This run uses the ASAP7 PDK with modified .lib files. The gates' delay, capacitance and power values were changed, so the results differ from those of the original ASAP7. The other PDK files (.lef, .gds, wire RC) are unchanged.

### src/rtl/obj_motion_ctrl.sv
// obj_motion_ctrl: per-fruit trajectory sequencer driving one sprite renderer once per frame.
// Define OBJ_MOTION_WRAP_X_EN to wrap horizontally instead of ending the flight at the side edges.
module obj_motion_ctrl #(
  parameter int SCREEN_W = 640,
  parameter int SCREEN_H = 480,
  parameter int GRAVITY  = 1
) (
  input  logic        clk,
  input  logic        rst,
  input  logic        frame_tick,
  input  logic        launch,
  input  logic [9:0]  launch_x,
  input  logic [7:0]  launch_vx,
  input  logic [7:0]  launch_vy,
  input  logic [31:0] Tx,
  input  logic [31:0] Ty,
  input  logic [9:0]  width,
  input  logic [8:0]  height,
  input  logic        slice,
  output logic [9:0]  posx,
  output logic [8:0]  posy,
  output logic        visible,
  output logic        busy,
  output logic        sliced,
  output logic        done
);
  localparam logic signed [11:0] XW = 12'(SCREEN_W);
  localparam logic signed [10:0] YH = 11'(SCREEN_H);
  localparam logic signed [8:0]  G9 = 9'(GRAVITY);
  typedef enum logic [1:0] {IDLE, FLY, CHECK} state_t;
  state_t state, state_n;
  logic signed [11:0] x, x_n;
  logic signed [10:0] y, y_n;
  logic signed [7:0]  vx, vx_n, vy, vy_n, vy_sat;
  logic signed [8:0]  vy_g;
  logic signed [12:0] xw;
  logic signed [11:0] yh;
  logic [31:0] cx, cx_n, cy, cy_n, tx_m1, ty_m1;
  logic upd_x, upd_y, exit_h, exit_v, sliced_n, done_n, vis_c;
  logic [9:0] posx_c;
  logic [8:0] posy_c;
  assign busy   = state != IDLE;
  assign tx_m1  = (Tx == 32'd0) ? 32'd0 : Tx - 32'd1;
  assign ty_m1  = (Ty == 32'd0) ? 32'd0 : Ty - 32'd1;
  assign upd_x  = cx >= tx_m1;
  assign upd_y  = cy >= ty_m1;
  assign vy_g   = 9'(vy) + G9;
  assign vy_sat = (vy_g > 9'sd127) ? 8'sh7f : (vy_g < -9'sd128) ? 8'sh80 : vy_g[7:0];
  assign xw     = 13'(x) + $signed({3'b0, width});
  assign yh     = 12'(y) + $signed({3'b0, height});
  assign exit_v = (y >= YH) && (vy > 8'sd0);
`ifdef OBJ_MOTION_WRAP_X_EN
  assign exit_h = 1'b0;
`else
  assign exit_h = (x >= XW) || (xw <= 13'sd0);
`endif
  assign vis_c  = busy && (x < XW) && (xw > 13'sd0) && (y < YH) && (yh > 12'sd0);
  assign posx_c = (x < 12'sd0) ? 10'd0 : (x >= XW) ? 10'(SCREEN_W - 1) : x[9:0];
  assign posy_c = (y < 11'sd0) ? 9'd0 : (y >= YH) ? 9'(SCREEN_H - 1) : y[8:0];
  always_comb begin
    state_n  = state;
    x_n      = x;
    y_n      = y;
    vx_n     = vx;
    vy_n     = vy;
    cx_n     = cx;
    cy_n     = cy;
    sliced_n = sliced;
    done_n   = 1'b0;
    case (state)
      IDLE: if (launch) begin
        state_n  = FLY;
        x_n      = {2'b0, launch_x};
        y_n      = YH;
        vx_n     = launch_vx;
        vy_n     = launch_vy;
        cx_n     = '0;
        cy_n     = '0;
        sliced_n = 1'b0;
      end
      FLY: if (frame_tick) begin
        state_n = CHECK;
        cx_n    = upd_x ? 32'd0 : cx + 32'd1;
        x_n     = upd_x ? x + 12'(vx) : x;
        cy_n    = upd_y ? 32'd0 : cy + 32'd1;
        y_n     = upd_y ? y + 11'(vy) : y;
        vy_n    = upd_y ? vy_sat : vy;
      end
      CHECK: begin
        state_n = (exit_v || exit_h) ? IDLE : FLY;
        done_n  = exit_v || exit_h;
`ifdef OBJ_MOTION_WRAP_X_EN
        x_n = (x >= XW) ? -$signed({2'b0, width}) : (xw <= 13'sd0) ? XW - 12'sd1 : x;
`endif
      end
      default: state_n = IDLE;
    endcase
    // slice acts on the post-update vy so a same-cycle update is not lost
    if (slice && state != IDLE) begin
      sliced_n = 1'b1;
      vy_n     = (vy_n < 8'sd0) ? 8'sd0 : vy_n;
    end
  end
  always_ff @(posedge clk) begin
    if (rst) begin
      state   <= IDLE;
      x       <= '0;
      y       <= '0;
      vx      <= '0;
      vy      <= '0;
      cx      <= '0;
      cy      <= '0;
      sliced  <= 1'b0;
      done    <= 1'b0;
      posx    <= '0;
      posy    <= '0;
      visible <= 1'b0;
    end else begin
      state   <= state_n;
      x       <= x_n;
      y       <= y_n;
      vx      <= vx_n;
      vy      <= vy_n;
      cx      <= cx_n;
      cy      <= cy_n;
      sliced  <= sliced_n;
      done    <= done_n;
      posx    <= posx_c;
      posy    <= posy_c;
      visible <= vis_c;
    end
  end
endmodule

### config.mk
export PLATFORM = asap7
export DESIGN_NAME = obj_motion_ctrl
export DESIGN_NICKNAME = d
export VERILOG_FILES = /design/src/rtl/obj_motion_ctrl.sv
export SDC_FILE = /design/constraint.sdc
export NUM_CORES = 1
export LEC_CHECK = 0
export ABC_AREA = 0
export BUFFER_PORTS_ARGS = -buffer_cell BUFx2_ASAP7_75t_R
export CORE_UTILIZATION = 48
export CORNER = TC
export CTS_BUF_LIST = BUFx8_ASAP7_75t_R BUFx16f_ASAP7_75t_R
export DETAILED_ROUTE_END_ITERATION = 7
export GPL_ROUTABILITY_DRIVEN = 0
export PLACE_DENSITY = 0.78
export RECOVER_POWER = 100
export SLEW_MARGIN = 20
export SYNTH_ARGS = -nofsm -noshare
export SYNTH_HDL_FRONTEND = slang
export SYNTH_SLANG_ARGS = --single-unit
export TC_NLDM_LIB_FILES = /design/modified/asap7sc7p5t_AO_RVT_TT_nldm_211120.lib /design/modified/asap7sc7p5t_INVBUF_RVT_TT_nldm_220122.lib /design/modified/asap7sc7p5t_OA_RVT_TT_nldm_211120.lib /design/modified/asap7sc7p5t_SIMPLE_RVT_TT_nldm_211120.lib /design/modified/asap7sc7p5t_SEQ_RVT_TT_nldm_220123.lib
### constraint.sdc
# times in ps, capacitances in fF
create_clock -name clk -period 2930 [get_ports clk]
set_input_delay 732.5 -clock clk [delete_from_list [all_inputs] [get_ports clk]]
set_output_delay 732.5 -clock clk [all_outputs]
set_load 1 [all_outputs]
### asap7_excerpts/config.mk
# Some lines of asap7/config.mk
# A value set with ?= is a default, which the design's own settings replace.
export DONT_USE_CELLS          = *x1p*_ASAP7* *xp*_ASAP7*
export DONT_USE_CELLS          += SDF* ICG*
export IO_PLACER_H             ?= M4
export IO_PLACER_V             ?= M5
export MIN_ROUTING_LAYER       ?= M2
export MIN_CLK_ROUTING_LAYER   ?= M4
export MAX_ROUTING_LAYER       ?= M7
### asap7_excerpts/tech.lef
# Some lines of asap7/lef/asap7_tech_1x_201209.lef
LAYER M2
  TYPE ROUTING ;
  DIRECTION HORIZONTAL ;
  WIDTH 0.018 ;
  PITCH 0.045 0.036 ;
END M2
LAYER M3
  TYPE ROUTING ;
  DIRECTION VERTICAL ;
  PITCH 0.036 ;
  WIDTH 0.018 ;
END M3
LAYER M4
  TYPE ROUTING ;
  DIRECTION HORIZONTAL ;
  PITCH 0.048 ;
  WIDTH 0.024 ;
END M4
LAYER M5
  TYPE ROUTING ;
  DIRECTION VERTICAL ;
  PITCH 0.048 ;
  WIDTH 0.024 ;
END M5
LAYER M6
  TYPE ROUTING ;
  DIRECTION HORIZONTAL ;
  PITCH 0.064 ;
  WIDTH 0.032 ;
END M6
LAYER M7
  TYPE ROUTING ;
  DIRECTION VERTICAL ;
  PITCH 0.064 ;
  WIDTH 0.032 ;
  TYPE ROUTING ;
  DIRECTION VERTICAL ;
END M7
# Some lines of asap7/lef/asap7sc7p5t_28_R_1x_220121a.lef
SITE asap7sc7p5t
  CLASS CORE ;
  SIZE 0.054 BY 0.270 ;
END asap7sc7p5t
### asap7_excerpts/setRC.tcl
# Some lines of asap7/setRC.tcl
# kohm/um and fF/um, for estimates until the routed wires are extracted.
set_layer_rc -layer M2 -resistance 4.62311E-02 -capacitance 1.84542E-01
set_layer_rc -layer M3 -resistance 3.63251E-02 -capacitance 1.53955E-01
set_layer_rc -layer M4 -resistance 2.03083E-02 -capacitance 1.89434E-01
set_layer_rc -layer M5 -resistance 1.93005E-02 -capacitance 1.71593E-01
set_layer_rc -layer M6 -resistance 1.18619E-02 -capacitance 1.76146E-01
set_layer_rc -layer M7 -resistance 1.25311E-02 -capacitance 1.47030E-01
set_wire_rc -signal -resistance 3.23151E-02 -capacitance 1.73323E-01
set_wire_rc -clock -resistance 5.13971E-02 -capacitance 1.44549E-01
### asap7_excerpts/modified/cells.lib
/* modified .lib (not the original values) */
/* Excerpt of the modified library that the flow read. Cells: for some kinds of gate, the type with
   the most instances after synthesis of run 1. Some cells of the worst setup path after synthesis
   of run 1 are included. Some of that path's arcs have their delay table, with only the index
   points near the path's slews and loads. Of an arc's conditions, only those that set its delay on
   the path are kept. The other tables are samples, cut to their first index points. All files have
   the units and conditions of the first. Other cells, attributes and tables are omitted. */
/* /design/modified/asap7sc7p5t_AO_RVT_TT_nldm_211120.lib (modified) */
library (asap7sc7p5t_AO_RVT_TT_nldm_211120) {
  delay_model : table_lookup;
  capacitive_load_unit (1,ff);
  leakage_power_unit : "1pW";
  time_unit : "1ps";
  voltage_unit : "1V";
  nom_voltage : 0.7;
  lu_table_template (delay_template_7x7_x1) {
    variable_1 : input_net_transition;
    variable_2 : total_output_net_capacitance;
  }
  cell (AO21x1_ASAP7_75t_R) {
    area : 0.08748;
    leakage_power () {
      value : 135.893;
    }
    pin (Y) {
      direction : output;
      function : "(A1 * A2) + (B)";
    }
    pin (A1) {
      direction : input;
      capacitance : 0.639429;
    }
    pin (A2) {
      direction : input;
      capacitance : 0.655523;
    }
    pin (B) {
      direction : input;
      capacitance : 0.656348;
    }
  }
  cell (AO31x2_ASAP7_75t_R) {
    area : 0.23328;
    pin (Y) {
      direction : output;
      function : "(A1 * A2 * A3) + (B)";
      timing () {
        related_pin : "A3";
        timing_sense : positive_unate;
        timing_type : combinational;
        cell_fall (delay_template_7x7_x1) {
          index_1 ("20, 40");
          index_2 ("2.88, 5.76, 11.52, 23.04");
          values ( \
            "45.7481, 54.5734, 70.7973, 102.323", \
            "53.4355, 62.3616, 78.5616, 110.155" \
          );
        }
      }
    }
    pin (A1) {
      direction : input;
      capacitance : 1.27369;
    }
    pin (A2) {
      direction : input;
      capacitance : 1.18558;
    }
    pin (A3) {
      direction : input;
      capacitance : 1.17375;
    }
    pin (B) {
      direction : input;
      capacitance : 1.04854;
    }
  }
}
/* /design/modified/asap7sc7p5t_INVBUF_RVT_TT_nldm_220122.lib (modified) */
library (asap7sc7p5t_INVBUF_RVT_TT_nldm_211120) {
  lu_table_template (delay_template_7x7_x1) {
    variable_1 : input_net_transition;
    variable_2 : total_output_net_capacitance;
  }
  cell (BUFx2_ASAP7_75t_R) {
    area : 0.0729;
    leakage_power () {
      value : 302.866;
    }
    pin (Y) {
      direction : output;
      function : "A";
    }
    pin (A) {
      direction : input;
      capacitance : 0.737305;
    }
  }
  cell (BUFx6f_ASAP7_75t_R) {
    area : 0.1458;
    pin (Y) {
      direction : output;
      function : "A";
      timing () {
        related_pin : "A";
        timing_sense : positive_unate;
        timing_type : combinational;
        cell_fall (delay_template_7x7_x1) {
          index_1 ("5, 10, 20, 40, 80");
          index_2 ("2.88, 5.76, 11.52, 23.04");
          values ( \
            "20.7711, 23.7166, 28.642, 37.4336", \
            "23.1684, 26.1164, 31.0517, 39.8569", \
            "27.8511, 30.7574, 35.6932, 44.4774", \
            "35.7285, 38.779, 43.8863, 52.7426", \
            "46.6078, 49.9284, 55.2489, 64.3345" \
          );
        }
      }
    }
    pin (A) {
      direction : input;
      capacitance : 1.65996;
    }
  }
  cell (INVx1_ASAP7_75t_R) {
    area : 0.04374;
    leakage_power () {
      value : 85.4352;
    }
    pin (Y) {
      direction : output;
      function : "!A";
      timing () {
        related_pin : "A";
        timing_sense : negative_unate;
        timing_type : combinational;
        cell_rise (delay_template_7x7_x1) {
          index_1 ("5, 10");
          index_2 ("0.72, 1.44");
          values ( \
            "7.87415, 11.219", \
            "9.91727, 13.2421" \
          );
        }
      }
    }
    pin (A) {
      direction : input;
      capacitance : 0.923693;
    }
  }
}
/* /design/modified/asap7sc7p5t_OA_RVT_TT_nldm_211120.lib (modified) */
library (asap7sc7p5t_OA_RVT_TT_nldm_211120) {
  lu_table_template (delay_template_7x7_x1) {
    variable_1 : input_net_transition;
    variable_2 : total_output_net_capacitance;
  }
  cell (OA211x2_ASAP7_75t_R) {
    area : 0.11664;
    pin (Y) {
      direction : output;
      function : "(A1 * B * C) + (A2 * B * C)";
      timing () {
        related_pin : "B";
        timing_sense : positive_unate;
        timing_type : combinational;
        when : "(A1 * A2 * C)";
        cell_fall (delay_template_7x7_x1) {
          index_1 ("5, 10, 20");
          index_2 ("1.44, 2.88");
          values ( \
            "47.0206, 52.3928", \
            "49.3594, 54.7767", \
            "53.782, 59.1731" \
          );
        }
      }
    }
    pin (A1) {
      direction : input;
      capacitance : 0.658924;
    }
    pin (A2) {
      direction : input;
      capacitance : 0.697826;
    }
    pin (B) {
      direction : input;
      capacitance : 0.531646;
    }
    pin (C) {
      direction : input;
      capacitance : 0.546013;
    }
  }
  cell (OA21x2_ASAP7_75t_R) {
    area : 0.10206;
    leakage_power () {
      value : 234.725;
    }
    pin (Y) {
      direction : output;
      function : "(A1 * B) + (A2 * B)";
    }
    pin (A1) {
      direction : input;
      capacitance : 0.748823;
    }
    pin (A2) {
      direction : input;
      capacitance : 0.789603;
    }
    pin (B) {
      direction : input;
      capacitance : 0.773083;
    }
  }
}
/* /design/modified/asap7sc7p5t_SIMPLE_RVT_TT_nldm_211120.lib (modified) */
library (asap7sc7p5t_SIMPLE_RVT_TT_nldm_211120) {
  lu_table_template (delay_template_7x7_x1) {
    variable_1 : input_net_transition;
    variable_2 : total_output_net_capacitance;
  }
  power_lut_template (power_template_7x7_x1) {
    variable_1 : input_transition_time;
    variable_2 : total_output_net_capacitance;
  }
  cell (AND3x1_ASAP7_75t_R) {
    area : 0.08748;
    leakage_power () {
      value : 214.619;
    }
    pin (Y) {
      direction : output;
      function : "(A * B * C)";
      timing () {
        related_pin : "A";
        timing_sense : positive_unate;
        timing_type : combinational;
        cell_rise (delay_template_7x7_x1) {
          index_1 ("80, 160");
          index_2 ("0.72, 1.44");
          values ( \
            "66.0475, 72.8042", \
            "82.4175, 89.4161" \
          );
        }
      }
      internal_power () {
        related_pin : "C";
        rise_power (power_template_7x7_x1) {
          index_1 ("5, 10");
          index_2 ("0.72, 1.44, 2.88");
          values ( \
            "0.120187, 0.12543, 0.131065", \
            "0.116235, 0.121238, 0.126906" \
          );
        }
      }
    }
    pin (A) {
      direction : input;
      capacitance : 0.636935;
    }
    pin (B) {
      direction : input;
      capacitance : 0.597256;
    }
    pin (C) {
      direction : input;
      capacitance : 0.596473;
    }
  }
  cell (MAJx2_ASAP7_75t_R) {
    area : 0.13122;
    leakage_power () {
      value : 322.491;
    }
    pin (Y) {
      direction : output;
      function : "(A * B) + (A * C) + (B * C)";
      timing () {
        related_pin : "A";
        timing_sense : positive_unate;
        timing_type : combinational;
        cell_rise (delay_template_7x7_x1) {
          index_1 ("5, 10, 20");
          index_2 ("1.44, 2.88, 5.76");
          values ( \
            "34.0181, 40.0546, 50.3039", \
            "36.3338, 42.3582, 52.6071", \
            "41.4116, 47.4125, 57.6601" \
          );
        }
      }
    }
    pin (A) {
      direction : input;
      capacitance : 0.73507;
    }
    pin (B) {
      direction : input;
      capacitance : 1.38708;
    }
    pin (C) {
      direction : input;
      capacitance : 1.17958;
    }
  }
  cell (NAND2x1_ASAP7_75t_R) {
    area : 0.08748;
    leakage_power () {
      value : 208.017;
    }
    pin (Y) {
      direction : output;
      function : "(!A) + (!B)";
      timing () {
        related_pin : "A";
        timing_sense : negative_unate;
        timing_type : combinational;
        cell_rise (delay_template_7x7_x1) {
          index_1 ("5, 10, 20");
          index_2 ("0.72, 1.44");
          values ( \
            "13.8015, 17.7439", \
            "16.083, 20.1548", \
            "20.9484, 24.9435" \
          );
        }
      }
    }
    pin (A) {
      direction : input;
      capacitance : 1.0595;
    }
    pin (B) {
      direction : input;
      capacitance : 1.05965;
    }
  }
  cell (NOR2x1_ASAP7_75t_R) {
    area : 0.08748;
    leakage_power () {
      value : 128.839;
    }
    pin (Y) {
      direction : output;
      function : "(!A * !B)";
      timing () {
        related_pin : "A";
        timing_sense : negative_unate;
        timing_type : combinational;
        cell_rise (delay_template_7x7_x1) {
          index_1 ("5, 10, 20");
          index_2 ("0.72, 1.44, 2.88");
          values ( \
            "15.2887, 19.9104, 29.0153", \
            "17.7655, 22.4238, 31.576", \
            "21.6981, 26.8815, 36.0828" \
          );
        }
      }
    }
    pin (A) {
      direction : input;
      capacitance : 1.0314;
    }
    pin (B) {
      direction : input;
      capacitance : 1.0477;
    }
  }
  cell (OR3x1_ASAP7_75t_R) {
    area : 0.08748;
    leakage_power () {
      value : 159.046;
    }
    pin (Y) {
      direction : output;
      function : "(A) + (B) + (C)";
    }
    pin (A) {
      direction : input;
      capacitance : 0.786707;
    }
    pin (B) {
      direction : input;
      capacitance : 0.735572;
    }
    pin (C) {
      direction : input;
      capacitance : 0.735953;
    }
  }
  cell (OR4x2_ASAP7_75t_R) {
    area : 0.11664;
    pin (Y) {
      direction : output;
      function : "(A) + (B) + (C) + (D)";
      timing () {
        related_pin : "D";
        timing_sense : positive_unate;
        timing_type : combinational;
        cell_fall (delay_template_7x7_x1) {
          index_1 ("10, 20");
          index_2 ("2.88, 5.76, 11.52, 23.04");
          values ( \
            "76.2902, 87.3307, 105.188, 135.995", \
            "79.042, 90.1034, 107.962, 138.752" \
          );
        }
      }
    }
    pin (A) {
      direction : input;
      capacitance : 0.790355;
    }
    pin (B) {
      direction : input;
      capacitance : 0.733597;
    }
    pin (C) {
      direction : input;
      capacitance : 0.729271;
    }
    pin (D) {
      direction : input;
      capacitance : 0.752432;
    }
  }
  cell (XNOR2x2_ASAP7_75t_R) {
    area : 0.16038;
    leakage_power () {
      value : 416.305;
    }
    pin (Y) {
      direction : output;
      function : "(A * B) + (!A * !B)";
      timing () {
        related_pin : "A";
        timing_sense : positive_unate;
        timing_type : combinational;
        when : "B";
        cell_rise (delay_template_7x7_x1) {
          index_1 ("5, 10");
          index_2 ("1.44, 2.88");
          values ( \
            "30.388, 35.5164", \
            "31.9902, 37.1179" \
          );
        }
      }
      internal_power () {
        related_pin : "B";
        when : "!A";
        rise_power (power_template_7x7_x1) {
          index_1 ("5, 10");
          index_2 ("1.44, 2.88, 5.76");
          values ( \
            "0.788403, 0.801022, 0.813422", \
            "0.782029, 0.794124, 0.806071" \
          );
        }
      }
    }
    pin (A) {
      direction : input;
      capacitance : 1.14773;
    }
    pin (B) {
      direction : input;
      capacitance : 1.10961;
    }
  }
}
/* /design/modified/asap7sc7p5t_SEQ_RVT_TT_nldm_220123.lib (modified) */
library (asap7sc7p5t_SEQ_RVT_TT_nldm_220123) {
  lu_table_template (delay_template_7x7) {
    variable_1 : input_net_transition;
    variable_2 : total_output_net_capacitance;
  }
  power_lut_template (passive_power_template_7x1) {
    variable_1 : input_transition_time;
  }
  cell (DFFHQNx1_ASAP7_75t_R) {
    area : 0.2916;
    leakage_power () {
      value : 388.256;
    }
    pin (QN) {
      direction : output;
      function : "IQN";
      timing () {
        related_pin : "CLK";
        timing_sense : non_unate;
        timing_type : rising_edge;
        cell_rise (delay_template_7x7) {
          index_1 ("5, 10");
          index_2 ("0.72, 1.44, 2.88");
          values ( \
            "49.6987, 54.864, 63.2766", \
            "51.528, 56.6991, 65.1135" \
          );
        }
      }
    }
    pin (CLK) {
      direction : input;
      capacitance : 0.517462;
      internal_power () {
        when : "(!D * !QN)";
        fall_power (passive_power_template_7x1) {
          index_1 ("5, 10");
          values ( \
            "0.631221, 0.627446" \
          );
        }
      }
    }
    pin (D) {
      direction : input;
      capacitance : 0.609116;
    }
    ff (IQN,IQNN) {
      clocked_on : "CLK";
      next_state : "!D";
    }
  }
}
(results with the modified .lib)
-- Word-level counts from Yosys, hierarchy flattened
Cells that the tools add are included.
- bits in registers: 127
- input port bits: 114
- $add $sub $neg: 9
- $lt $le $gt $ge: 15
- equality and inequality tests: 6
- mux-type cells: 34
- bitwise operators: 1
- reductions and logical operators: 26
- operators with widths (kind ; number):
    two-way mux 32 bit ; 7
    one-hot mux 32 bit (2 select lines) ; 2
    adder 32 x 1 -> 32 bit (second input constant) ; 2
    >= comparator 32 bit ; 2
    logical NOT 32 bit ; 2
    subtractor 32 x 1 -> 32 bit (second input constant) ; 2
    two-way mux 8 bit ; 7
    two-way mux 12 bit ; 3
    two-way mux 11 bit ; 3
    one-hot mux 12 bit (2 select lines) ; 1
    one-hot mux 11 bit (2 select lines) ; 1
    one-hot mux 8 bit (2 select lines) ; 1
    adder 12 x 11 -> 13 bit ; 1
    greater-than comparator 13 x 1 -> 1 bit (second input constant) ; 1
    less-or-equal comparator 13 x 1 -> 1 bit (second input constant) ; 1
    adder 11 x 10 -> 12 bit ; 1
    adder 12 x 8 -> 12 bit ; 1
    >= comparator 12 x 11 -> 1 bit (second input constant) ; 1
    greater-than comparator 12 x 1 -> 1 bit (second input constant) ; 1
    less-than comparator 12 x 1 -> 1 bit (second input constant) ; 1
    less-than comparator 12 x 11 -> 1 bit (second input constant) ; 1
    adder 11 x 8 -> 11 bit ; 1
    >= comparator 11 x 10 -> 1 bit (second input constant) ; 1
    less-than comparator 11 x 1 -> 1 bit (second input constant) ; 1
    other kinds (24) ; 46

-- Longest topological paths before layout
Gate-level depths: netlist of run 1.
- depth after elaboration: 10
- gate-level depth with buffers: 19

-- Worst setup path before layout of run 1
No wires, ideal clock.
- path kind: in2reg
- from: in Ty[10]
- to: reg vy[1]
- data arrival time: 1621.3 ps
- data required time: 2909.1 ps
- slack: 1287.8 ps
- stages: 14
- path through: BUFx6f -> OR4x2 -> OR3x1 -> OR3x1 -> BUFx6f -> OA211x2 -> OR5x1 -> OR4x1 -> OR5x1 -> AO21x2 -> AO31x2 -> OR4x1 -> AOI221x1 -> AND3x1
- word-level cells in the longest chain between the ends: 9
- RTL lines (what ; line ; RTL):
    start: declaration ; 16 ; input logic [31:0] Ty,
    subtractor 32 x 1 -> 32 bit or logical NOT 32 bit (tied branches) ; 44 ; assign ty_m1 = (Ty == 32'd0) ? 32'd0 : Ty - 32'd1;
    two-way mux 32 bit * ; 44 ;
    >= comparator 32 bit * ; 46 ; assign upd_y = cy >= ty_m1;
    two-way mux 8 bit * ; 87 ; vy_n = upd_y ? vy_sat : vy;
    two-way mux 8 bit * ; 81 ; FLY: if (frame_tick) begin
    one-hot mux 8 bit (2 select lines) * ; 70 ; case (state)
    less-than comparator 8 x 1 -> 1 bit ; 101 ; vy_n = (vy_n < 8'sd0) ? 8'sd0 : vy_n;
    two-way mux 8 bit ; 101 ;
    two-way mux 8 bit * ; 99 ; if (slice && state != IDLE) begin
    end signal: assignment ; 123 ; vy <= vy_n;
    end: declaration ; 34 ; logic signed [7:0] vx, vx_n, vy, vy_n, vy_sat;
Every way passes the cells marked *; elsewhere a longest branch is shown, timed or not.
A chain may end at the register's enable or synchronous reset.

-- Final worst setup path of run 1
- from: in Ty[2]
- to: reg cy[1]
- word-level cells in the longest chain between the ends: 6
- RTL lines (what ; line ; RTL):
    subtractor 32 x 1 -> 32 bit or logical NOT 32 bit (tied branches) ; 44 ;
    two-way mux 32 bit * ; 44 ;
    >= comparator 32 bit * ; 46 ;
    two-way mux 32 bit * ; 85 ; cy_n = upd_y ? 32'd0 : cy + 32'd1;
    two-way mux 32 bit * ; 81 ;
    one-hot mux 32 bit (2 select lines) * ; 70 ;
    end signal: assignment ; 125 ; cy <= cy_n;
    end: declaration ; 38 ; logic [31:0] cx, cx_n, cy, cy_n, tx_m1, ty_m1;
Every way passes the cells marked *; elsewhere a longest branch is shown, timed or not. The select of a mux whose other input is x is not followed.

-- The excerpt's cells in the synthesized netlist of run 1
- cells by type (cell type ; number ; area of all instances (um^2)):
    DFFHQNx1 ; 127 ; 37.033
    INVx1 ; 123 ; 5.380
    AND3x1 ; 92 ; 8.048
    OR3x1 ; 89 ; 7.786
    XNOR2x2 ; 68 ; 10.906
    NAND2x1 ; 66 ; 5.774
    OA21x2 ; 62 ; 6.328
    BUFx2 ; 49 ; 3.572
    AO21x1 ; 45 ; 3.937
    NOR2x1 ; 45 ; 3.937
    OA211x2 ; 41 ; 4.782
    MAJx2 ; 40 ; 5.249
    AO31x2 ; 5 ; 1.166
    BUFx6f ; 4 ; 0.583
    OR4x2 ; 1 ; 0.117
    other types (29) ; 396 ; 47.968
    all cells ; 1253 ; 152.565

-- Slew, load and delay along the worst setup path after synthesis of run 1
No wires, ideal clock.
- path kind: in2reg
- input arrival: 732.5 ps
- arc by arc (cell type ; pins ; edges ; input transition (ps) ; fanout ; load capacitance (fF) ; arc delay (ps)):
    BUFx6f ; A -> Y ; fall -> fall ; 0.0 ; 9 ; 7.02 ; 22.4
    OR4x2 ; D -> Y ; fall -> fall ; 16.6 ; 9 ; 6.35 ; 91.0
    OR3x1 ; B -> Y ; fall -> fall ; 51.5 ; 4 ; 3.83 ; 75.3
    OR3x1 ; B -> Y ; fall -> fall ; 48.9 ; 1 ; 1.66 ; 61.9
    BUFx6f ; A -> Y ; fall -> fall ; 28.4 ; 10 ; 6.72 ; 35.0
    OA211x2 ; B -> Y ; fall -> fall ; 16.8 ; 2 ; 1.65 ; 53.2
    OR5x1 ; C -> Y ; fall -> fall ; 21.9 ; 1 ; 0.75 ; 69.7
    OR4x1 ; D -> Y ; fall -> fall ; 25.2 ; 2 ; 1.36 ; 65.6
    OR5x1 ; C -> Y ; fall -> fall ; 28.2 ; 1 ; 0.66 ; 70.6
    AO21x2 ; B -> Y ; fall -> fall ; 23.5 ; 3 ; 2.35 ; 53.9
    AO31x2 ; A3 -> Y ; fall -> fall ; 24.2 ; 8 ; 8.39 ; 63.6
    OR4x1 ; D -> Y ; fall -> fall ; 53.4 ; 2 ; 1.67 ; 74.2
    AOI221x1 ; B1 -> Y ; fall -> rise ; 31.5 ; 7 ; 5.27 ; 77.8
    AND3x1 ; A -> Y ; rise -> rise ; 127.9 ; 1 ; 0.61 ; 74.8
- data arrival time: 1621.3 ps
- data required time: 2909.1 ps
- slack: 1287.8 ps

(results with the modified .lib)
==> flow_summary.toml, run 1 <==
[routing]
drt_iter0_markers = 332
wirelength_mm = 3.062
drcViolationCount = 0
wire_per_inst_um = 2.043
ant_nets = 0
first_pass_iters = 4
viasPerCell = 7.873
via_count = 11800

[power]
cellPowerDensity_mw_per_mm2 = 1181
p_leak_uw = 0.2558
p_total_uw = 200.4
ir_worst_vdd_mv = 0.7541

[cells_and_area]
area_growth_pct = 11.24
fin_area_um2 = 169.7
register_area_um2 = 37.03
fill_cells = 1606
fin_nets = 1483
final_common_cell = "BUFx2"
final_core_util_pct = 54.43
final_cell_mix = "BUFx2, DFFHQNx1, INVx1"
n_antenna_cell = 0
multi_input_area_um2 = 106.0
drive_gt1_share_pct = 38.64

[clock_tree]
clk_latency_ps = 121
htree_levels = 4
clk_pin_slew_worst_paths_ps = 19
cts.sinks = 127
ctsResizeCount = 0
cts_setup_buffers = 0
ctsRootBufferMaster = "BUFx8"
cts_hold_buf = 0
cts_buffers = 17
cts.path.max_buffers = 2
cts_tree = "done"

[floorplanning]
coreArea_um2 = 311.8
die_h_um = 19.83
rows = 65
die_area_um2 = 393.2
die_w_um = 19.83
start_util_pct = 48.93
ioPinCount = 137

[grt]
grt_pass1_wl_mm = 4.887
grt_overflow_total = 0
grt_max_degree = 47
grt_usage_pct = 9.299
grt_pass1_vias = 10770

[logic_synthesis]
ys_async_sr_fraction_pct = 0
synthesis.area_um2 = 152.6
ys_types = 44
syn_inst = 1253
yosys_register_bits = 127
seq_area_frac_synth_pct = 24.27
yosysTopAreaCellShare_pct = 24.27
syn_area_per_cell_um2 = 0.1218
synth_area_leader_cell = "DFFHQNx1"
synth_nets = 1379
synth_warnings = 1
synthTopCellsByArea = "DFFHQNx1, XNOR2x2, AND3x1"
ys.flop_type = "DFFHQNx1"

[sta]
max-slew-margin-rel_pct = -25.28
finalSetupViolations = 0
timing.final.crit_share_pct = 65.16
slew_violations = 47
tightest_slew_ps = 400.9
fin_worst_skew_ps = 9.282
whs_ps = 73.57
period_needed_ps = 1909
fmax_mhz = 523.8
rsz0062_at_grt = "no"
fin_tns_setup_ps = 0
hold_viol_final = 0

[setup_path]
crit_start = "Ty[2]"
timing.rr.start = "x[1]"
cp_max_fo = 33
criticalPathCategory = "in2reg"
required_ps = 3027
crit_path_start_kind = "input port"
reg2regPathDepth = 18
cp-end-kind = "register"
ff2ff_setup_slack_ps = 1886
cp-endpoint = "cy[1]"
rr_endpoint = "state[0]"
cp_data_arrival_time_ps = 2006

[worst_hold_path]
hold_path.class = "reg2reg"
min_from = "y[0]"

[flow_run]
cap_violations = 0

[run_status]
violations = "slew limit"
status = "finished with violations"

[placed_design]
dp_hpwl_mm = 2.399
portBuffers = 136
placed_area_um2 = 162.2
[cell usage after synthesis, types with 12 or more instances]
cell type and instances:
NAND2x1 66, DFFHQNx1 127, XNOR2x2 68, NOR2x1 45
AO32x1 16, OR2x2 65, OR5x1 33, AND3x1 92
INVx1 123, AO21x1 45, OR4x1 52, OAI21x1 36
OA21x2 62, BUFx2 49, AND2x2 37, OA211x2 41
MAJx2 40, XOR2x2 25, FAx1 12, OR3x1 89
NOR3x1 15, AOI21x1 36
[layer usage]
layer | vias up | global-route usage [%] | routed length (um) | share of wire, %
M2 | 6399 | 21.55 | 1190 | 39
M7 | - | 0 | 0 | 0
M5 | 0 | 2.266 | 98 | 3.2
M6 | 0 | 0 | 0 | 0
M1 | 4699 | - | - | -
M3 | 612 | 19.17 | 1508 | 49
M4 | 91 | 2.029 | 265 | 8.7
[flip-flops by register name, indices dropped and copies added, names as in the netlist, 2 cells and up]
signal and count:
cx 32, cy 32, posx 10, posy 9
state 2, vx 8, vy 8, x 12
y 11
[per-stage QoR]
stage	instances	setup slack (ps)
2_1_floorplan	1253	1288
3_3_place_gp	1467	981.3
3_5_place_dp	1467	967.3
4_1_cts	1498	1074
5_1_grt	1499	988.9
6_report	1499	1021
[logic make-up after synthesis]
kind of cell             count (synthesis)  synth area share, %
AND/OR/NAND/NOR                        509                31.34
AO/OA/AOI/OAI                          296                23.32
buffers and inverters                  176                6.250
flip-flops                             127                24.27
XOR/XNOR                                93                9.776
adder cells (fa/ha/maj)                 52                5.046
[critical path: stages]
cell,delay [ps]
BUFx2,32
OR5x2,104
OR3x2,65
BUFx2,98
OR3x1,172
OA211x2,122
OR5x1,73
OR4x1,71
OR5x1,75
AO21x1,55
AND4x1,69
OR2x2,89
AND2x2,129
OA211x2,105
[worst min-delay path by stage]
stage | cells past startpoint | endpoint
after floorplan | 1 | posx[3]
after global placement | 1 | posx[3]
after detailed placement | 1 | posx[1]
after CTS | 1 | posy[0]
after global routing | 1 | posy[0]
final | 1 | posy[0]
[final cells by class]
type,count,area share (%)
Multi-Input combinational cell,950,62.45
Inverter,123,3.170
Timing Repair Buffer,138,5.928
Tap cell,130,2.234
Clock inverter,9,0.3265
Clock buffer,22,4.072
Sequential cell,127,21.82
[power by group]
group          internal (uW)  switching [uW]
clock network           63.3            29.8
logic                   24.4            18.5
registers               60.0            4.08
No activity file was read; power rests on OpenSTA's default activity.
==> run 2, diff against run 1 <==
- ABC_AREA: 0 -> 1
- PLACE_DENSITY: 0.78 -> 0.8
- clock period: 2930 -> 1600 ps (I/O delays scaled with it)
(results with the modified .lib)
==> run 2 against run 1 <==
The flow now finishes without violations. Power up 88%. Die area grew 18%. Final cell count up 28%. Wire length grew 12%. Non-clock buffer count is 13 higher. Clock skew increased by 1.0 ps. Worst hold slack gained 4.2 ps. Critical endpoint is now cy[31]. Final area grew 18%. Register-to-register slack lost 1300 ps. Count of clock-buffer cells in the layout decreased by 1. Sequential power increased by 79%. Global-route usage is 0.21 points lower.
==> flow_summary.toml, run 2 <==
[clock_tree]
cts.sinks = 127
clk_latency_ps = 122
ctsRootBufferMaster = "BUFx8"
cts_setup_buffers = 0
htree_levels = 4
cts_buffers = 17
cts_tree = "done"
ctsResizeCount = 0
cts_hold_buf = 0
cts.path.max_buffers = 2
clk_pin_slew_worst_paths_ps = 18

[floorplanning]
rows = 72
start_util_pct = 48.34
ioPinCount = 137
die_h_um = 21.54
die_area_um2 = 463.8
coreArea_um2 = 379.0
die_w_um = 21.54

[placed_design]
dp_hpwl_mm = 2.815
placed_area_um2 = 194.6
portBuffers = 136
dp_slack_ps = 119.3

[setup_path]
required_ps = 1690
cp_max_fo = 18
criticalPathCategory = "in2reg"
cp-end-kind = "register"
crit_path_start_kind = "input port"
reg2regPathDepth = 22
cp_data_arrival_time_ps = 1548

[logic_synthesis]
synth.most_common_cell = "INVx1"
yosys-top-cells-count = "INVx1, NAND2x1, NOR2x1"
ys.flop_type = "DFFHQNx1"
syn_area_per_cell_um2 = 0.1127
yosys_register_bits = 127
syn_inst = 1625
ys_types = 39
synth_nets = 1751
ys_async_sr_fraction_pct = 0
synthTopCellsByArea = "DFFHQNx1, NAND2x1, XOR2x2"
yosysTopAreaCellShare_pct = 20.22
synthesis.area_um2 = 183.2
seq_area_frac_synth_pct = 20.22
synth_warnings = 1
synth_area_leader_cell = "DFFHQNx1"

[routing]
wire_per_inst_um = 1.800
wirelength_mm = 3.442
viasPerCell = 6.741
first_pass_iters = 4
drt_iter0_markers = 264
via_count = 12890
drcViolationCount = 0
ant_nets = 0

[cells_and_area]
fin_area_um2 = 200.9
drive_gt1_share_pct = 25.45
area_growth_pct = 9.671
final_core_util_pct = 53.01
reg_top3 = "cx x32, cy x32, x x12"
fill_cells = 1971
register_area_um2 = 37.03
final_cell_mix = "INVx1, NAND2x1, NOR2x1"
fin_nets = 1882
final_common_cell = "INVx1"
n_antenna_cell = 0
multi_input_area_um2 = 127.9

[sta]
slew_violations = 0
timing.final.crit_share_pct = 91.13
fin_tns_setup_ps = 0
rsz0062_at_grt = "no"
whs_ps = 77.77
finalSetupViolations = 0
fin_worst_skew_ps = 10.33
hold_viol_final = 0
period_needed_ps = 1458
fin_ws_ps = 141.9
max-slew-margin-rel_pct = 11.83
tightest_slew_ps = 282.2
fmax_mhz = 685.8

[grt]
grt_overflow_total = 0
grt_pass1_vias = 12350
grt_usage_pct = 9.089
grt_pass1_wl_mm = 5.597
grt_max_degree = 51

[power]
p_leak_uw = 0.3010
ir_worst_vdd_mv = 1.341
cellPowerDensity_mw_per_mm2 = 1873

[worst_hold_path]
hold_depth = 1
hold_path.class = "reg2reg"

[run_status]
status = "finished clean"

[flow_run]
cap_violations = 0
## run 2: cell types whose count changed after synthesis, sizes merged, moves of 30 or more
| cell | before | now |
|---|---|---|
| OR2 | 65 | 12 |
| XOR2 | 25 | 121 |
| OAI21 | 36 | 119 |
| NOR2 | 45 | 197 |
| OR5 | 34 | 3 |
| OA211 | 41 | 11 |
| OR3 | 90 | 55 |
| XNOR2 | 68 | 24 |
| NAND3 | 0 | 67 |
| AND3 | 92 | 39 |
| NAND2 | 66 | 268 |
| INV | 123 | 297 |
| OR4 | 53 | 18 |
| MAJ | 40 | 9 |
## run 2: final timing paths
path                             from  endpoint  slack (ps)
worst max-delay path            Ty[1]    cy[31]         142
worst min-delay path             y[3]      y[3]          78
worst max register to register   x[1]      done         625
worst min register to register   y[3]      y[3]          78
## run 2: final cells by class
type                            count  share of cell area [%]
Clock buffer                       21                   3.280
Inverter                          297                   6.524
Timing Repair Buffer              151                   5.668
Tap cell                          144                   2.090
Sequential cell                   127                   18.43
Multi-Input combinational cell   1162                   63.68
Clock inverter                     10                  0.3193
## run 2: logic make-up (layout without fill, tap and decap cells)
| kind of cell | Yosys count | after routing | synth area share, % |
|---|---|---|---|
| compound gates | 293 | 293 | 17.69 |
| xor+xnor | 145 | 145 | 12.70 |
| fa+ha+maj | 21 | 21 | 1.982 |
| buf+inv | 336 | 479 | 9.225 |
| flops | 127 | 127 | 20.22 |
| simple gates | 703 | 703 | 38.20 |
## run 2: layer usage
metal,track usage [%],vias up,routed length [um]
M1,-,5385,-
M4,1.707,113,221
M6,0,0,0
M3,19.98,526,1801
M5,2.199,4,120
M7,0,-,0
M2,19.87,6861,1298
## run 2: metrics by stage
stage	total power [uW]	cells
2_1_floorplan	199.8	1625
4_1_cts	378.2	1908
3_3_place_gp	213.6	1877
3_5_place_dp	214.6	1877
5_1_grt	384.9	1912
6_report	376.3	1912
## run 2: where the power goes
group / total [uW] / switching [uW] / internal (uW)
Clock: 166 / 55.0 / 111
Sequential: 115 / 5.66 / 109
Combinational: 95.2 / 48.4 / 46.6
## run 2: critical path, cell delays in order
cell     delay, ps
BUFx2           24
NOR2x2          41
NAND2x2         54
NOR2x2          67
NAND2x2         63
NOR2x1         145
INVx6           83
OAI21x1         53
NOR2x2          37
NAND2x1         29
NAND2x1         26
NOR2x1          26
NAND2x1         24
NOR2x1          32
NAND3x1         27
NOR2x1          53
NOR3x2          82
INVx3           39
AO21x2         124
BUFx6f          73
NOR2x1          29
==> run 3, diff against run 2 <==
- clock period: 1600 -> 1270 ps (I/O delays scaled with it)
(results with the modified .lib)
==> run 3 against run 2 <==
The run now ends with slew limit unresolved. Critical path depth is 3 lower. Worst hold slack better by 2.9 ps. Sequential power grew 26%. Setup slack got worse by 50 ps. Clock skew up 0.55 ps. Sequential share of layout area about the same. Wire length shrank 0.49%. Clock power is 19% higher. Global-route usage increased by 0.15 points. Via count barely moved. Count of clock-buffer cells in the layout shrank 2. Critical endpoint is now cx[5]. Largest cell class unchanged.
==> flow_summary.toml, run 3 (same netlist as run 2, synthesis figures left out) <==
[power]
cellPowerDensity_mw_per_mm2 = 2299
ir_worst_vdd_mv = 1.753
p_leak_uw = 0.3004
p_total_uw = 462.3

[setup_path]
cp_top_family = "simple AND/OR/NAND/NOR gates"
cp_max_fo = 33
reg2regPathDepth = 22
crit_path_max_incr_delay_ps = 126
required_ps = 1362
path_buf_inv = 3
criticalPathCategory = "in2reg"
cp_data_arrival_time_ps = 1269
ff2ff_setup_slack_ps = 298
cp_cell_sequence = "BUFx2 -> NOR2x1 -> NAND2x2 -> NOR2x2 -> NAND2x2 -> NOR3x1 -> NAND3x1 -> BUFx3 -> OAI21x1 -> XOR2x2 -> NOR2x1 -> NAND2x1 -> NOR2x1 -> NAND2x1 -> NAND2x1 -> OAI21x1 -> BUFx2 -> AND3x1"
crit_path_start_kind = "input port"
cp-end-kind = "register"
worst-path-stages = 18
slowest_stage = "BUFx2"

[cells_and_area]
drive_gt1_share_pct = 26.07
area_growth_pct = 9.790
final_cell_mix = "INVx1, NAND2x1, NOR2x1"
fin_nets = 1885
reg_top3 = "cx x32, cy x32, x x12"
instances_no_fill = 1916
fill_cells = 1980
n_antenna_cell = 0
fin_area_um2 = 201.1
final_common_cell = "INVx1"

[sta]
slew_violations = 30
finalSetupViolations = 0
max-slew-margin-rel_pct = -16.55
period_needed_ps = 1178
tightest_slew_ps = 372.9
fmax_mhz = 849.0
timing.final.crit_share_pct = 92.75
fin_tns_setup_ps = 0
rsz0062_at_grt = "no"
hold_viol_final = 0
fin_worst_skew_ps = 10.88

[placed_design]
placed_area_um2 = 195.3
portBuffers = 136
dpl.cell_count = 1884
dp_hpwl_mm = 2.826

[routing]
first_pass_iters = 4
via_count = 12890
ant_nets = 0
drcViolationCount = 0
viasPerCell = 6.729
wirelength_mm = 3.425
drt_iter0_markers = 202
wire_per_inst_um = 1.788

[floorplanning]
coreArea_um2 = 379.0
die_w_um = 21.54
die_area_um2 = 463.8
rows = 72
start_util_pct = 48.34
ioPinCount = 137
die_h_um = 21.54

[clock_tree]
cts.path.max_buffers = 2
cts.sinks = 127
cts_setup_buffers = 0
cts_hold_buf = 0
cts_buffers = 17
clk_pin_slew_worst_paths_ps = 18
clk_latency_ps = 122
htree_levels = 4
ctsRootBufferMaster = "BUFx8"
cts_tree = "done"
ctsResizeCount = 0

[worst_hold_path]
hold_depth = 1
hold_path.class = "reg2reg"

[grt]
top_usage_layer = "M2"
grt_util_m2_pct = 20.16
grt_max_degree = 34
grt_overflow_total = 0
grt.m3_usage_pct = 19.87
grt_pass1_wl_mm = 5.712
grt_use_m4_pct = 2.282
grt_usage_pct = 9.241
grt_pass1_vias = 12770

[run_status]
violations = "slew limit"
status = "finished with violations"

[flow_run]
cap_violations = 0
==> run 3: cell count changes in the layout (fill, tap and decap cells not counted), sizes merged <==
cell and change:
BUF +1, INV +3
==> run 3: worst paths after layout <==
kind,to,start
max,cx[5],Tx[1]
min reg2reg,y[2],y[2]
max reg2reg,done,x[1]
min,y[2],y[2]
==> run 3: worst register-to-register path, stage by stage (launching register included) <==
cell and delay [ps]:
DFFHQNx1 68, XOR2x2 53, OR3x1 57, OA21x2 41, FAx1 51, AND3x1 66, OAI22x1 28, NOR2x1 26
OA22x2 39, AO21x1 41, OAI21x1 28, FAx1 112, INVx1 20, AND5x1 78, NAND2x1 18, OR3x1 49
AOI21x1 31, NAND2x1 21, OAI21x1 30, OAI21x1 28, NOR2x1 31, NAND2x1 19, INVx1 21
==> run 3: cell type report <==
type / instances / area, um2 / area share, %
Clock buffer: 19 / 5.949 / 2.958
Timing Repair Buffer: 154 / 11.47 / 5.705
Inverter: 297 / 13.11 / 6.517
Tap cell: 144 / 4.199 / 2.088
Sequential cell: 127 / 37.03 / 18.41
Multi-Input combinational cell: 1162 / 128.5 / 63.90
Clock inverter: 13 / 0.8311 / 0.4132
==> run 3: stage by stage <==
stage                     hold slack [ps]  worst slack (ps)  util, %
after CTS                           80.52             154.1    53.33
final                               80.64             92.10    53.07
after detailed placement            80.48             41.83    51.54
after floorplan                     74.74             107.9        -
after global routing                81.99             58.33    53.07
after global placement              80.84             49.46    51.54
==> run 3: routing by layer <==
metal | part of all wire, % | wire length, um
M7 | 0 | 0
M6 | 0 | 0
M5 | 3.4 | 118
M4 | 7.6 | 262
M3 | 51 | 1763
M2 | 37 | 1280
==> run 3: power breakdown <==
part / switching (uW) / internal (uW)
Clock: 68.9 / 128
Combinational: 61.3 / 58.8
Sequential: 7.07 / 138
